===== config.mk =====
export PLATFORM = asap7
export DESIGN_NAME = sram_march_bist
export DESIGN_NICKNAME = d
export VERILOG_FILES = /design/src/rtl/sram_bist_pkg.sv /design/src/rtl/sram_bist_checker.sv /design/src/rtl/sram_march_bist.sv
export SDC_FILE = /design/constraint.sdc
export NUM_CORES = 1
export LEC_CHECK = 0
export ABC_CLOCK_PERIOD_IN_PS = 810
export BUFFER_PORTS_ARGS = -buffer_cell BUFx3_ASAP7_75t_R
export CORE_MARGIN = 1
export CORE_UTILIZATION = 45
export CORNER = TC
export CTS_BUF_LIST = BUFx8_ASAP7_75t_R
export DETAILED_ROUTE_END_ITERATION = 7
export HOLD_SLACK_MARGIN = 15.0
export PLACE_DENSITY = 0.68
export SLEW_MARGIN = 20
export SYNTH_ARGS = -nofsm -noshare
export SYNTH_HDL_FRONTEND = slang
export SYNTH_SLANG_ARGS = --single-unit

===== constraint.sdc =====
# times in ps, capacitances in fF
create_clock -name clk -period 810 [get_ports clk]
set_input_delay 40.5 -clock clk [delete_from_list [all_inputs] [get_ports clk]]
set_output_delay 40.5 -clock clk [all_outputs]
set_load 0.5 [all_outputs]

===== src/rtl/sram_bist_pkg.sv =====
// sram_bist_pkg
//   Shared types and the March C- element table for the SRAM BIST engine.
//   Contents:
//     op_t      - the four SRAM operations (write/read of pattern 0/1)
//     state_t   - sequencer states
//     NUM_ELEM  - number of march elements
//     ELEM_DOWN / ELEM_TWO_OPS / elem_op - element table (direction, op count, op list)
package sram_bist_pkg;

    typedef enum logic [1:0] {
        OP_W0 = 2'd0,
        OP_W1 = 2'd1,
        OP_R0 = 2'd2,
        OP_R1 = 2'd3
    } op_t;

    typedef enum logic [1:0] {
        IDLE  = 2'd0,
        RUN   = 2'd1,
        DRAIN = 2'd2,
        DONE  = 2'd3
    } state_t;

    localparam int NUM_ELEM = 6;

    // Bit e set: element e walks addresses N-1..0 (otherwise 0..N-1).
    localparam logic [NUM_ELEM-1:0] ELEM_DOWN    = 6'b011000;
    // Bit e set: element e performs two ops per address (otherwise one).
    localparam logic [NUM_ELEM-1:0] ELEM_TWO_OPS = 6'b011110;

    // Op list: 'second' selects the second op of a two-op element.
    function automatic op_t elem_op(input logic [2:0] elem, input logic second);
        case (elem)
            3'd0:    return OP_W0;
            3'd1:    return second ? OP_W1 : OP_R0;
            3'd2:    return second ? OP_W0 : OP_R1;
            3'd3:    return second ? OP_W1 : OP_R0;
            3'd4:    return second ? OP_W0 : OP_R1;
            default: return OP_R0;
        endcase
    endfunction

    function automatic logic op_is_read(input op_t op);
        return (op == OP_R0) || (op == OP_R1);
    endfunction

    function automatic logic op_value(input op_t op);
        return (op == OP_W1) || (op == OP_R1);
    endfunction

endpackage


===== src/rtl/sram_bist_checker.sv =====
// sram_bist_checker
//   Delays each issued read by READ_LATENCY cycles, compares the SRAM read
//   data with the expected pattern and latches the first failing location.
//   Ports:
//     clk, rst        - clock, synchronous active-high reset
//     i_clear         - clears the sticky fail state (new test started)
//     i_rd_vld        - a read command is on the SRAM pins this cycle
//     i_rd_exp        - expected data for that read
//     i_rd_addr       - address of that read
//     i_rd_elem       - march element of that read
//     i_rdata         - SRAM read data
//     o_fail          - sticky mismatch flag
//     o_fail_addr/elem/data - location and value of the first mismatch
module sram_bist_checker #(
    parameter int ADDR_WIDTH   = 4,
    parameter int DATA_WIDTH   = 2,
    parameter int READ_LATENCY = 1
) (
    input  logic                  clk,
    input  logic                  rst,
    input  logic                  i_clear,
    input  logic                  i_rd_vld,
    input  logic [DATA_WIDTH-1:0] i_rd_exp,
    input  logic [ADDR_WIDTH-1:0] i_rd_addr,
    input  logic [2:0]            i_rd_elem,
    input  logic [DATA_WIDTH-1:0] i_rdata,
    output logic                  o_fail,
    output logic [ADDR_WIDTH-1:0] o_fail_addr,
    output logic [2:0]            o_fail_elem,
    output logic [DATA_WIDTH-1:0] o_fail_data
);

    logic                  r_vld_p  [READ_LATENCY];
    logic [DATA_WIDTH-1:0] r_exp_p  [READ_LATENCY];
    logic [ADDR_WIDTH-1:0] r_addr_p [READ_LATENCY];
    logic [2:0]            r_elem_p [READ_LATENCY];

    logic                  r_fail;
    logic [ADDR_WIDTH-1:0] r_fail_addr;
    logic [2:0]            r_fail_elem;
    logic [DATA_WIDTH-1:0] r_fail_data;

    logic                  w_mismatch;

    // Pipe stage 0 captures the command as the SRAM samples it; the last
    // stage lines up with the cycle the SRAM presents the read data.
    always_ff @(posedge clk) begin
        if (rst) begin
            for (int i = 0; i < READ_LATENCY; i++) r_vld_p[i] <= 1'b0;
        end else begin
            r_vld_p[0] <= i_rd_vld;
            for (int i = 1; i < READ_LATENCY; i++) r_vld_p[i] <= r_vld_p[i-1];
        end
    end

    always_ff @(posedge clk) begin
        r_exp_p[0]  <= i_rd_exp;
        r_addr_p[0] <= i_rd_addr;
        r_elem_p[0] <= i_rd_elem;
        for (int i = 1; i < READ_LATENCY; i++) begin
            r_exp_p[i]  <= r_exp_p[i-1];
            r_addr_p[i] <= r_addr_p[i-1];
            r_elem_p[i] <= r_elem_p[i-1];
        end
    end

    assign w_mismatch = r_vld_p[READ_LATENCY-1] && (i_rdata != r_exp_p[READ_LATENCY-1]);

    // Compare / first-fail capture
    always_ff @(posedge clk) begin
        if (rst || i_clear) begin
            r_fail      <= 1'b0;
            r_fail_addr <= '0;
            r_fail_elem <= '0;
            r_fail_data <= '0;
        end else if (w_mismatch && !r_fail) begin
            r_fail      <= 1'b1;
            r_fail_addr <= r_addr_p[READ_LATENCY-1];
            r_fail_elem <= r_elem_p[READ_LATENCY-1];
            r_fail_data <= i_rdata;
        end
    end

    assign o_fail      = r_fail;
    assign o_fail_addr = r_fail_addr;
    assign o_fail_elem = r_fail_elem;
    assign o_fail_data = r_fail_data;

endmodule


===== src/rtl/sram_march_bist.sv =====
// sram_march_bist
//   March C- BIST sequencer for a single-port OpenRAM macro. Issues one SRAM
//   op per cycle (10N ops), then drains the read pipe and reports pass/fail.
//   Ports:
//     clk, rst            - clock shared with the SRAM, sync active-high reset
//     start               - one-cycle run request (honoured in IDLE/DONE)
//     busy, done          - run status
//     fail, fail_addr, fail_elem, fail_data - first-mismatch report
//     sram_csb/web/oeb    - active-low SRAM controls
//     sram_addr, sram_wdata, sram_data_oe - address, write data, DATA drive enable
//     sram_rdata          - DATA bus as seen by the BIST
module sram_march_bist
    import sram_bist_pkg::*;
#(
    parameter int ADDR_WIDTH   = 4,
    parameter int DATA_WIDTH   = 2,
    parameter int READ_LATENCY = 1
) (
    input  logic                  clk,
    input  logic                  rst,
    input  logic                  start,
    output logic                  busy,
    output logic                  done,
    output logic                  fail,
    output logic [ADDR_WIDTH-1:0] fail_addr,
    output logic [2:0]            fail_elem,
    output logic [DATA_WIDTH-1:0] fail_data,
    output logic                  sram_csb,
    output logic                  sram_web,
    output logic                  sram_oeb,
    output logic [ADDR_WIDTH-1:0] sram_addr,
    output logic [DATA_WIDTH-1:0] sram_wdata,
    output logic                  sram_data_oe,
    input  logic [DATA_WIDTH-1:0] sram_rdata
);

    localparam logic [ADDR_WIDTH-1:0] ADDR_FIRST = '0;
    localparam logic [ADDR_WIDTH-1:0] ADDR_LAST  = '1;
    localparam logic [2:0]            LAST_ELEM  = 3'(NUM_ELEM - 1);
    localparam logic [1:0]            DRAIN_LAST = 2'(READ_LATENCY - 1);

    state_t                r_state, w_state;
    logic [2:0]            r_elem,  w_elem;
    logic [ADDR_WIDTH-1:0] r_addr,  w_addr;
    logic                  r_opi,   w_opi;
    logic [1:0]            r_drain, w_drain;
    logic                  r_busy,  w_busy;
    logic                  r_done,  w_done;
    op_t                   r_op,    w_op;

    logic                  r_csb, r_web, r_oeb, r_data_oe;
    logic [ADDR_WIDTH-1:0] r_sram_addr;
    logic [DATA_WIDTH-1:0] r_wdata;

    logic w_issue, w_clear, w_down, w_op_end, w_addr_end, w_seq_end;
    logic w_write, w_read, w_rd_vld;

    // Next-state: counters always describe the op that will be on the pins
    // after the next edge.
    always_comb begin
        w_state  = r_state;
        w_elem   = r_elem;
        w_addr   = r_addr;
        w_opi    = r_opi;
        w_drain  = r_drain;
        w_busy   = r_busy;
        w_done   = r_done;
        w_clear  = 1'b0;
        w_issue  = 1'b0;

        w_down     = ELEM_DOWN[r_elem];
        w_op_end   = !ELEM_TWO_OPS[r_elem] || r_opi;
        w_addr_end = (r_addr == (w_down ? ADDR_FIRST : ADDR_LAST));
        w_seq_end  = w_op_end && w_addr_end && (r_elem == LAST_ELEM);

        case (r_state)
            IDLE, DONE: begin
                if (start) begin
                    w_state = RUN;
                    w_elem  = '0;
                    w_addr  = ADDR_FIRST;
                    w_opi   = 1'b0;
                    w_busy  = 1'b1;
                    w_done  = 1'b0;
                    w_clear = 1'b1;
                    w_issue = 1'b1;
                end
            end
            RUN: begin
                if (w_seq_end) begin
                    w_state = DRAIN;
                    w_drain = '0;
                end else begin
                    w_issue = 1'b1;
                    if (!w_op_end) begin
                        w_opi = 1'b1;
                    end else begin
                        w_opi = 1'b0;
                        if (w_addr_end) begin
                            w_elem = r_elem + 3'd1;
                            w_addr = ELEM_DOWN[r_elem + 3'd1] ? ADDR_LAST : ADDR_FIRST;
                        end else begin
                            w_addr = w_down ? r_addr - 1'b1 : r_addr + 1'b1;
                        end
                    end
                end
            end
            DRAIN: begin
                // Last read data is compared on the same edge that enters DONE.
                if (r_drain == DRAIN_LAST) begin
                    w_state = DONE;
                    w_busy  = 1'b0;
                    w_done  = 1'b1;
                end else begin
                    w_drain = r_drain + 2'd1;
                end
            end
            default: w_state = IDLE;
        endcase

        w_op    = elem_op(w_elem, w_opi);
        w_write = w_issue && !op_is_read(w_op);
        w_read  = w_issue && op_is_read(w_op);
    end

    // Registered state and SRAM pins
    always_ff @(posedge clk) begin
        if (rst) begin
            r_state     <= IDLE;
            r_elem      <= '0;
            r_addr      <= '0;
            r_opi       <= 1'b0;
            r_drain     <= '0;
            r_busy      <= 1'b0;
            r_done      <= 1'b0;
            r_op        <= OP_W0;
            r_csb       <= 1'b1;
            r_web       <= 1'b1;
            r_oeb       <= 1'b1;
            r_data_oe   <= 1'b0;
            r_sram_addr <= '0;
            r_wdata     <= '0;
        end else begin
            r_state     <= w_state;
            r_elem      <= w_elem;
            r_addr      <= w_addr;
            r_opi       <= w_opi;
            r_drain     <= w_drain;
            r_busy      <= w_busy;
            r_done      <= w_done;
            r_op        <= w_op;
            r_csb       <= !w_issue;
            r_web       <= !w_write;
            r_oeb       <= !w_read;
            r_data_oe   <= w_write;
            r_sram_addr <= w_issue ? w_addr : '0;
            r_wdata     <= w_write ? {DATA_WIDTH{op_value(w_op)}} : '0;
        end
    end

    assign w_rd_vld = !r_csb && !r_oeb;

    sram_bist_checker #(
        .ADDR_WIDTH  (ADDR_WIDTH),
        .DATA_WIDTH  (DATA_WIDTH),
        .READ_LATENCY(READ_LATENCY)
    ) u_checker (
        .clk        (clk),
        .rst        (rst),
        .i_clear    (w_clear),
        .i_rd_vld   (w_rd_vld),
        .i_rd_exp   ({DATA_WIDTH{op_value(r_op)}}),
        .i_rd_addr  (r_sram_addr),
        .i_rd_elem  (r_elem),
        .i_rdata    (sram_rdata),
        .o_fail     (fail),
        .o_fail_addr(fail_addr),
        .o_fail_elem(fail_elem),
        .o_fail_data(fail_data)
    );

    assign busy         = r_busy;
    assign done         = r_done;
    assign sram_csb     = r_csb;
    assign sram_web     = r_web;
    assign sram_oeb     = r_oeb;
    assign sram_addr    = r_sram_addr;
    assign sram_wdata   = r_wdata;
    assign sram_data_oe = r_data_oe;

endmodule


Yosys cells after proc, flatten, opt, wreduce, memory -nomap -nowiden:

Memory sizes are Yosys's and may differ from the RTL's. A register that Yosys moved wholly into a read port is not among the register bits.
Cells that the tools add are included.

* flip-flop bits (word level): 28
* memory bits (writable): 10
* bits in read-only memories: 24
* output and inout bits: 22
* memories: 7

* $add $sub $neg: 4
* magnitude comparators: 2
* equality and inequality tests: 19
* muxes and demuxes: 47
* bitwise logic cells: 2
* reduce and logical (&&, ||, !) cells: 34

Memory list
* (no name shown): depth 8, bits a word 1, rd ports 1, clocked after memory_dff 0, write ports 0, line sram_march_bist.sv:101 `w_addr = ELEM_DOWN[r_elem + 3'd1] ? ADDR_LAST : ADDR_FIRST;`
* (no name shown): depth 8, bits a word 1, rd ports 1, clocked after memory_dff 1, write ports 0, line sram_march_bist.sv:72 `w_op_end = !ELEM_TWO_OPS[r_elem] || r_opi;`
* (no name shown): depth 8, bits a word 1, rd ports 1, clocked after memory_dff 1, write ports 0, line sram_march_bist.sv:71 `w_down = ELEM_DOWN[r_elem];`
* u_checker.r_addr_p: depth 1, bits a word 4, rd ports 1, clocked after memory_dff 1, write ports 1, line sram_bist_checker.sv:35 `logic [ADDR_WIDTH-1:0] r_addr_p [READ_LATENCY];`
* u_checker.r_elem_p: depth 1, bits a word 3, rd ports 1, clocked after memory_dff 1, write ports 1, line sram_bist_checker.sv:36 `logic [2:0] r_elem_p [READ_LATENCY];`
* u_checker.r_exp_p: depth 1, bits a word 2, rd ports 1, clocked after memory_dff 0, write ports 1, line sram_bist_checker.sv:34 `logic [DATA_WIDTH-1:0] r_exp_p [READ_LATENCY];`
* +1 memories

Operators with widths (count)
* $mux 4: 7
* $mux 1: 18
* $mux 3: 6
* $mux 2: 7
* $pmux 2 s3: 2
* $eq 2x2->1 const B: 5
* $reduce_or 2->1: 5
* $reduce_and 3->1: 3
* $logic_not 1->1: 8
* $lt 3x4->1 const B: 2
* $ne 2x2->1 const B: 4
* $pmux 1 s2: 4
* $pmux 4 s2: 1
* $logic_and 1x1->1: 7
* $eq 2x1->1 const B: 3
* $eq 3x2->1 const B: 2
* $eq 3x3->1 const B: 2
* $pmux 3 s2: 1
* $logic_or 1x1->1: 5
* $add 4x1->4 const B: 1
* $eq 4x4->1: 1
* $logic_not 2->1: 2
* $pmux 2 s2: 1
* $reduce_bool 2->1: 2
* 8 further kinds: 9

Depth between registers and ports, before layout:

Gate-level depths: netlist of run 1.

* depth in word-level cells: 17
* gate-level depth with buffers: 9
* depth with buffers taken out: 8

Modules after synthesis:

A second synthesis of run 1 with hierarchy kept.

* cell total of the unflattened synthesis: 229
* area total of the unflattened synthesis: 30.910 µm²

By module, submodules not included
* sram_march_bist: times used 1, cells an instance 167, area each 20.616 µm², seq. area each 7.582 µm²
* sram_bist_checker: times used 1, cells an instance 62, area each 10.293 µm², seq. area each 5.832 µm²

Worst setup path before layout of run 1:

No wires, ideal clock.

* path kind: flip-flop to flip-flop
* from: register, netlist name w_down
* to: register r_sram_addr[3], in the netlist sram_addr[3]
* setup time: 17.4 ps
* data arrival time: 289.9 ps
* data required time: 792.6 ps
* setup slack: 502.7 ps
* cell stages (with the launch flop): 10
* buffers on the path: 1
* cells stage by stage: DFFHQNx1 INVx4 FAx1 FAx1 XNOR2x2 XNOR2x2 AO21x1 AO32x1 BUFx6f OA21x2

RTL lines
* end signal, assigned: line sram_march_bist.sv:156 `r_sram_addr <= w_issue ? w_addr : '0;`
* end, declared: line sram_march_bist.sv:52 `logic [ADDR_WIDTH-1:0] r_sram_addr;`

==> impl_metrics.yaml, run 1 <==
outcome:
  status: "complete, no violations"
die:
  core_area_um2: 62.2
  fp.dieW_um: 10.0
  pin_count: 27
  fp-row-count: 29
  initial_core_util_pct: 46.5
  dieArea_um2: 100
  fp.dieH_um: 10.0
routing:
  routed_wl_um: 445
  dr_wl_m4_um: 38
  post_drt_wl_per_cell_um: 1.44
  wl_m2_um: 178
  vias: 1824
  first_pass_iters: 3
  drtIter0Drc: 66
  drcViolationCount: 0
  wl_m3_um: 210
  viasPerCell: 5.92
  ant_nets: 0
clock_tree:
  ctsResizeCount: 0
  path_clk_slew_ps: 18
  post-cts-setup-buffers: 0
  cts_tree: "done"
  numCtsBuffers: 5
  clkLatencyLatePin_ps: 49
  ctsHoldBuffers: 1
  htreeDepth: 2
  cts.path.max_buffers: 2
  clock_sinks: 45
  cts_root_buf: "BUFx8"
synthesis:
  synth_top_flop_cell: "DFFHQNx1"
  async_flop_share_pct: 0
  ys_seq_elements: 45
  yosysTopAreaCell: "DFFHQNx1"
  synth_cell_types: 34
  yosysTopAreaCellShare_pct: 45.4
  netlist_area_um2: 28.9
  yosys-top-cells-area: "DFFHQNx1 (45%), INVx1 (6.4%), NAND2x1 (5.1%)"
  avgSynthCellArea_um2: 0.129
  synth_cells: 224
  synth_nets: 231
  yosysSeqAreaShare_pct: 45.4
  yosysWarnings: 1
critical_path:
  required_ps: 847
  end_kind: "flip-flop"
  cp_cell_sequence: "INVx4, OR5x1, NAND2x1, AND4x1, OA21x2, XNOR2x1, AO32x2"
  cp_max_fo: 4
  crit_path_top_delay_cell: "DFFHQNx1"
  crit_path_start_kind: "flip-flop"
  path_class: "reg2reg"
  max_stage_delay_ps: 79
  path_buf_inv: 1
  cp.arrival_ps: 343
  crit_family: "simple AND/OR/NAND/NOR gates"
sta:
  rsz0062_at_grt: "no"
  slew_headroom_pct: 50.7
  clock.fmax_ghz: 3.27
  min_period_ps: 306
  setup-tns-final_ps: 0
  hold_viol: 0
  finClkSkew_ps: 2.70
  setup_viol: 0
  drv_slew: 0
  worst_pin_slew_ps: 158
  timing.final.crit_share_pct: 37.7
placement:
  hpwl_um: 337
  io_buffers: 26
  place_congestion: 0.508
grt:
  grt_first_pass_wirelength_um: 751
  grt_max_degree: 20
  grt_pass1_vias: 1689
  track_usage_pct: 5.82
  overflow: 0
power:
  power_mw: 0.146
  pwr-share-comb_pct: 17.0
  ir_drop_mv: 1.15
  p_sw_mw: 0.0405
  p_sw_share_pct: 27.7
  power_leakage_nw: 33.2
  p_int_mw: 0.106
  p_clk_share_pct: 33.1
  p_seq_share_pct: 49.9
  power.density_nw_per_um2: 4350
finish:
  drive_gt1_share_pct: 35.2
  antennaDiodeCount: 0
  nets: 256
  area_delta_synth_final_pct: 16.3
hold_path:
  worstHoldPathType: "in2reg"
job:
  max_cap_viol_count: 0
## cell usage in the layout, fill, tap and decap left out, types with 2 or more instances in the layout
master	Yosys	layout
OAI21x1	2	2
FAx1	2	2
XNOR2x2	2	2
BUFx3	0	26
AND3x1	7	7
OR5x1	2	2
AOI21x1	4	4
AND2x4	2	2
INVx4	2	2
XNOR2x1	2	2
OA211x2	11	11
OA21x2	8	8
AND4x1	4	4
BUFx8	0	5
OR3x1	4	4
AND5x1	2	2
INVx2	3	3
INVx1	42	42
NOR2x1	7	7
OR4x1	3	3
NAND2x1	17	17
MAJx2	2	2
AO32x1	3	3
AND2x2	16	16
OR2x2	3	3
DFFHQNx1	45	45
AO21x1	13	13
## worst min-delay path, delay by kind of cell
kind                   cells  cell delay, ps
buffers and inverters      1              14
AO/OA/AOI/OAI              2              29
## layout make-up
type                       count  area [um^2]
fill                         344         28.5
sequential                    45         13.1
multi-input combinational    123         12.9
timing repair buffer          27         2.35
inverter                      47         2.19
tap                           58         1.69
clock buffer                   5        0.875
clock inverter                 3        0.525
## routing by layer
layer	vias up	share of wire, %	GRT usage (%)
M7	-	0	0
M6	0	0	0
M5	0	4.0	2.04
M4	23	8.5	2.33
M3	94	47	11.2
M2	941	40	13.0
M1	766	-	-
## cells by family (layout without fill, tap and decap cells)
logic type	after synthesis	after routing	synth area share, %
buffers and inverters	56	82	10.1
AO/OA/AOI/OAI	44	44	16.3
flip-flops	45	45	45.4
XOR/XNOR	4	4	2.32
AND/OR/NAND/NOR	71	71	23.6
adder cells (fa/ha/maj)	4	4	2.32
## cell usage after synthesis, types with 4 or more instances
library cell / number
AOI21x1: 4
INVx1: 42
OR3x1: 4
OA21x2: 8
AND4x1: 4
AND2x2: 16
AO21x1: 13
BUFx2: 8
NOR2x1: 7
OA211x2: 11
NAND2x1: 17
AND3x1: 7
DFFHQNx1: 45
## worst paths after layout
path                      startpoint                         endpoint  slack [ps]  depth (start not counted)
setup / recovery      w_down$_DFF_P_               r_op[0]$_SDFF_PP0_         504                          7
hold / removal                 start          r_state[1]$_SDFFE_PP0P_          22                          3
setup reg to reg      w_down$_DFF_P_               r_op[0]$_SDFF_PP0_         504                          7
hold reg to reg   r_op[0]$_SDFF_PP0_  u_checker.r_exp_p[0][0]$_DFF_P_          43                          1
## state kept, by name (all words and copies together), names as in the netlist, 2 cells and up, named ones only
name	cells
r_addr	4
sram_addr	4
u_checker.o_fail_addr	4
u_checker.r_addr_p	4
r_elem	3
u_checker.o_fail_elem	3
u_checker.r_elem_p	3
r_drain	2
r_state	2
u_checker.o_fail_data	2
## power groups by stage
stage / registers, mW / clock network (mW) / logic [mW]
5_1_grt: 0.0732 / 0.0515 / 0.0263
3_3_place_gp: 0.0756 / 0 / 0.0249
2_1_floorplan: 0.0754 / 0 / 0.0199
4_1_cts: 0.0731 / 0.0493 / 0.0251
6_report: 0.0731 / 0.0485 / 0.0248
3_5_place_dp: 0.0756 / 0 / 0.0250
## stage by stage
step	setup WS, ps	std cells	hold WS (ps)	cell area, um^2	util [%]
2_1_floorplan	503	224	42.4	28.9	-
3_3_place_gp	506	299	42.4	32.2	51.7
3_5_place_dp	503	299	42.9	32.2	51.7
4_1_cts	505	308	21.3	33.6	54.1
5_1_grt	497	308	21.6	33.6	54.1
6_report	504	308	21.5	33.6	54.1
(Power assumes the default switching activity.)
==> inputs of run 2 (changes only) <==
- ABC_CLOCK_PERIOD_IN_PS: 810 -> 282
- clock period: 810 -> 282 ps (I/O delays scaled with it)
==> run 2 against run 1 <==
Effect of this change: the flow now finishes with violations (negative setup slack); global-route usage rose by 0.51 points; non-clock buffer count rose by 31; register-to-register slack got worse by 510 ps; fmax rose by 4.6%; routed wire length rose by 11%; sequential share of layout area fell by 3.0 points; sequential power rose to 2.9 times the previous value; die area did not move; final cell count rose by 10%; power rose to 3.0 times the previous value; largest cell class is now multi-input gates.
==> impl_metrics.yaml, run 2 (synthesis results as in run 1) <==
power:
  p_sw_mw: 0.119
  p_clk_share_pct: 30.8
  p_sw_share_pct: 27.4
  power_leakage_nw: 38.7
  p_seq_share_pct: 48.0
  power.density_nw_per_um2: 12000
  p_int_mw: 0.316
  pwr-share-comb_pct: 21.1
  ir_drop_mv: 2.96
finish:
  stdcell_area_um2: 36.4
  layout_commonest_cell: "BUFx3"
  antennaDiodeCount: 0
  nFillCells: 316
  final_cell_mix: "BUFx3 (49), DFFHQNx1 (44), INVx1 (41), NAND2x1 (16), AND2x2 (15)"
  area_delta_synth_final_pct: 26.0
  instances_no_fill: 339
  nets: 287
  drive_gt1_share_pct: 43.8
grt:
  grt_max_degree: 17
  grt_first_pass_wirelength_um: 820
  track_usage_pct: 6.33
  overflow: 0
  grt_pass1_vias: 1913
sta:
  clock.fmax_ghz: 3.42
  timing.final.crit_share_pct: 104
  setup_viol: 6
  whs_ps: 15.6
  min_period_ps: 292
  hold_viol: 0
  slew_headroom_pct: 72.6
  drv_slew: 0
  rsz0062_at_grt: "yes"
  setup-tns-final_ps: -40.7
  finClkSkew_ps: 2.81
  worst_pin_slew_ps: 87.6
  worst_slack_ps: -10.2
routing:
  wl_m3_um: 259
  drtIter0Drc: 22
  viasPerCell: 5.87
  dr_wl_m4_um: 41
  routed_wl_um: 495
  wl_m2_um: 179
  vias: 1990
  post_drt_wl_per_cell_um: 1.46
  ant_nets: 0
  drcViolationCount: 0
  first_pass_iters: 3
clock_tree:
  cts_tree: "done"
  cts.path.max_buffers: 2
  cts_root_buf: "BUFx8"
  clkLatencyLatePin_ps: 49
  htreeDepth: 2
  path_clk_slew_ps: 18
  clock_sinks: 45
  numCtsBuffers: 5
placement:
  dp_cells: 318
  hpwl_um: 366
  placed_area_um2: 34.0
  io_buffers: 26
  place_ws_ps: -10.4
  place_congestion: 0.515
critical_path:
  r2r_start: "w_down$_DFF_P_"
  cp_max_fo: 4
  path_class: "reg2reg"
  reg2reg_depth: 8
  end_kind: "flip-flop"
  crit_path_start_kind: "flip-flop"
  required_ps: 322
  r2r_slack_ps: -10
  cp.arrival_ps: 332
  r2r_end: "sram_addr[3]$_SDFF_PP0_"
die:
  fp-row-count: 29
  fp.dieH_um: 10.0
  core_area_um2: 62.2
  pin_count: 27
  initial_core_util_pct: 46.5
  fp.dieW_um: 10.0
  dieArea_um2: 100
hold_path:
  hold_path.startpoint: "sram_rdata[1]"
  hold_end: "u_checker.o_fail_data[1]$_SDFFE_PP0P_"
  worstHoldPathType: "in2reg"
  worstHoldPathCells: 3
outcome:
  violations: "negative setup slack"
  status: "finished with violations"
job:
  max_cap_viol_count: 0
## run 2: repair_timing
| item | in CTS | in global routing |
|---|---|---|
| setup endpoints to repair | 5 | 13 |
| endpoints found under the hold margin | 10 | 0 |
| setup buffers | 4 | 2 |
| hold buffers | 7 | 0 |
| pin swaps | 5 | 8 |
| gates resized for setup | 1 | 2 |
## run 2: power groups by stage
stage / registers [mW] / clock network, mW / logic, mW
2_1_floorplan: 0.217 / 0 / 0.0584
3_3_place_gp: 0.216 / 0 / 0.0863
3_5_place_dp: 0.216 / 0 / 0.0861
4_1_cts: 0.209 / 0.136 / 0.0896
5_1_grt: 0.209 / 0.141 / 0.0957
6_report: 0.209 / 0.134 / 0.0921
## run 2: per-layer routing
layer  GRT usage, %  part of all wire [%]
M6                0                     0
M3             13.4                    52
M5             2.13                   3.0
M2             13.4                    36
M7                0                     0
M4             1.84                   8.3
## run 2: through the flow
step / power, mW / util, %
6_report: 0.435 / 58.6
5_1_grt: 0.446 / 58.6
4_1_cts: 0.435 / 58.2
3_5_place_dp: 0.302 / 54.7
3_3_place_gp: 0.303 / 54.7
2_1_floorplan: 0.275 / -
## run 2: worst max path at each step
| stage | depth (start not counted) | to | start |
|---|---|---|---|
| after global placement | 8 | sram_addr[3]$_SDFF_PP0_ | w_down$_DFF_P_ |
| after global routing | 8 | sram_addr[3]$_SDFF_PP0_ | r_addr[0]$_SDFF_PP0_ |
| after detailed placement | 8 | sram_addr[3]$_SDFF_PP0_ | w_down$_DFF_P_ |
| after floorplan | 9 | sram_addr[3]$_SDFF_PP0_ | w_down$_DFF_P_ |
| after CTS | 8 | sram_addr[3]$_SDFF_PP0_ | w_down$_DFF_P_ |
| final | 8 | sram_addr[3]$_SDFF_PP0_ | w_down$_DFF_P_ |
## run 2: area by class of cell
cell class	instances	area [um^2]	area share, %
multi-input combinational	123	13.2	36.2
timing repair buffer	58	5.09	14.0
clock inverter	3	0.262	0.720
clock buffer	5	0.875	2.40
sequential	45	13.1	36.1
inverter	47	2.20	6.04
tap	58	1.69	4.64
## run 2: worst max-delay path: stages (launching register included)
cell	delay, ps
DFFHQNx2	71
INVx4	17
FAx1	25
FAx1	30
XNOR2x2	41
XNOR2x2	28
AO21x1	17
AO32x1	29
OA21x2	24
==> inputs of run 3 (changes only) <==
- ABC_AREA: not set -> 1
- CAP_MARGIN: not set -> 30
- CORE_MARGIN: 1 -> 1.2
==> run 3 against run 2 <==
Effect of this change: the run still ends with negative setup slack unresolved; fmax is 4.5% lower; register-to-register slack worse by 14 ps; clock skew is 0.23 ps higher; power is 7.5% lower; clock power is 7% lower; non-clock buffer count is 12 higher; first-iteration DRC count is 120% higher; count of clock-buffer cells in the layout stayed put; synthesized area is 8.2% higher; cell area is 9.4% higher; sequential power is 2% lower; critical endpoint is now sram_wdata[0]$_SDFF_PP0_; largest power group unchanged; highest routed layer unchanged.
==> impl_metrics.yaml, run 3 <==
synthesis:
  synth_cell_types: 29
  synth_top_flop_cell: "DFFHQNx1"
  yosys-top-cells-area: "DFFHQNx1 (42%), INVx1 (6.8%), AOI21x1 (6.3%)"
  yosysTopAreaCell: "DFFHQNx1"
  yosysMostFrequentCell: "INVx1"
  avgSynthCellArea_um2: 0.129
  ys_seq_elements: 45
  yosysWarnings: 1
  async_flop_share_pct: 0
  yosysSeqAreaShare_pct: 41.9
  netlist_area_um2: 31.3
  synth_nets: 250
  synth_cells: 243
  yosysTopAreaCellShare_pct: 41.9
  synth_common_cells: "INVx1 (49), DFFHQNx1 (45), AOI21x1 (17), NAND2x1 (17)"
finish:
  layout_commonest_cell: "BUFx3"
  nFillCells: 348
  instances_no_fill: 372
  final_cell_mix: "BUFx3 (63), INVx1 (49), DFFHQNx1 (45), AOI21x1 (17), NAND2x1 (15)"
  nets: 319
  area_delta_synth_final_pct: 27.4
  antennaDiodeCount: 0
  drive_gt1_share_pct: 40.7
sta:
  worst_slack_ps: -23.8
  drv_slew: 0
  clock.fmax_ghz: 3.27
  hold_viol: 0
  worst_pin_slew_ps: 89.1
  finClkSkew_ps: 3.04
  slew_headroom_pct: 72.1
  min_period_ps: 306
  setup_viol: 15
  rsz0062_at_grt: "yes"
  setup-tns-final_ps: -151
  timing.final.crit_share_pct: 108
routing:
  first_pass_iters: 2
  dr_wl_m4_um: 42
  viasPerCell: 5.47
  wl_m3_um: 219
  drcViolationCount: 0
  vias: 2036
  drtIter0Drc: 49
  post_drt_wl_per_cell_um: 1.30
  ant_nets: 0
  wl_m2_um: 208
  routed_wl_um: 482
critical_path:
  cp.arrival_ps: 342
  max_stage_delay_ps: 53
  cp_max_fo: 6
  end_kind: "flip-flop"
  crit_path_top_delay_cell: "DFFHQNx1"
  path_class: "reg2reg"
  required_ps: 319
  crit_path_start_kind: "flip-flop"
  crit_top_cell: "OAI21x1"
  cp_cell_sequence: "BUFx6f, XOR2x2, NAND2x2, BUFx3, OAI21x1, AOI21x1, OAI21x1, BUFx3, AOI21x1, OAI21x1, NAND3x2, NOR2x2"
clock_tree:
  numCtsBuffers: 5
  cts.path.max_buffers: 2
  htreeDepth: 2
  clock_sinks: 45
  clkLatencyLatePin_ps: 49
  cts_root_buf: "BUFx8"
  cts_tree: "done"
  path_clk_slew_ps: 17
placement:
  place_congestion: 0.525
  io_buffers: 26
  place_ws_ps: -24.9
  hpwl_um: 380
  dp_cells: 358
die:
  dieArea_um2: 115
  fp-row-count: 30
  core_area_um2: 66.9
  initial_core_util_pct: 46.8
  fp.dieH_um: 10.7
  pin_count: 27
  fp.dieW_um: 10.7
grt:
  track_usage_pct: 5.54
  grt_first_pass_wirelength_um: 825
  overflow: 0
  grt_max_degree: 20
  grt_pass1_vias: 1920
power:
  power_mw: 0.403
  power_leakage_nw: 42.9
  ir_drop_mv: 2.87
  power.density_nw_per_um2: 10100
job:
  max_cap_viol_count: 0
outcome:
  violations: "negative setup slack"
  status: "finished with violations"
hold_path:
  worstHoldPathType: "in2reg"
[run 3: cell count changes after synthesis, moves of 4 or more]
cell     change
INVx1        +7
NAND3x1      +4
OAI21x1     +12
XOR2x2       +5
AOI21x1     +13
NOR2x1       +7
[run 3: cell type report]
class / count / area [um^2] / area share, %
multi-input cells: 134 / 15.1 / 38.0
clock inverters: 2 / 0.131 / 0.329
inverters: 56 / 2.58 / 6.48
well taps: 60 / 1.75 / 4.39
flip-flops and latches: 45 / 13.1 / 32.9
repair buffers: 70 / 6.24 / 15.7
clock buffers: 5 / 0.875 / 2.20
[run 3: critical path, delay by kind of cell (launching register included)]
kind,cells,cell delay [ps]
flip-flops,1,53
XOR/XNOR,1,39
AO/OA/AOI/OAI,5,83
AND/OR/NAND/NOR,3,46
buffers and inverters,3,71
[run 3: path summary, 6_finish.rpt]
kind	start	end	slack (ps)	cells after the start
max	w_down$_DFF_P_	sram_wdata[0]$_SDFF_PP0_	-24	12
min	sram_rdata[0]	u_checker.o_fail_data[0]$_SDFFE_PP0P_	18	4
min reg2reg	r_op[0]$_SDFF_PP0_	u_checker.r_exp_p[0][0]$_DFF_P_	43	1
max reg2reg	w_down$_DFF_P_	sram_wdata[0]$_SDFF_PP0_	-24	12
[run 3: repair_timing]
item	in CTS	in global routing
endpoints found under the setup margin	15	16
pin swaps	14	10
gates cloned	0	0
endpoints found under the hold margin	6	0
setup buffers	3	2
hold buffers	4	0
resized for setup	3	1
[run 3: cell families after synthesis]
logic type | synth area share [%]
AND/OR/NAND/NOR | 22.5
AO/OA/AOI/OAI | 20.8
adder cells (fa/ha/maj) | 1.30
flip-flops | 41.9
XOR/XNOR | 3.08
buffers and inverters | 10.4
[run 3: report_power, final]
group	internal [mW]	leakage (nW)	switching, mW
combinational	0.0346	31.7	0.0392
clock	0.0629	1.32	0.0614
sequential	0.201	9.89	0.00376
total	0.299	42.9	0.104
[run 3: per-layer routing]
layer,vias up,GRT usage (%),part of all wire (%)
M2,1061,13.2,43
M4,16,1.89,8.7
M1,891,-,-
M6,0,0,0
M7,-,0,0
M5,0,1.48,2.5
M3,68,10.5,45
[run 3: per-stage QoR]
stage	util (%)	hold WS (ps)	area (um^2)
after floorplan	-	21.4	31.3
after global placement	56.9	36.0	38.1
after detailed placement	56.9	37.0	38.1
after CTS	59.3	18.0	39.7
after global routing	59.5	18.3	39.8
final	59.5	17.5	39.8
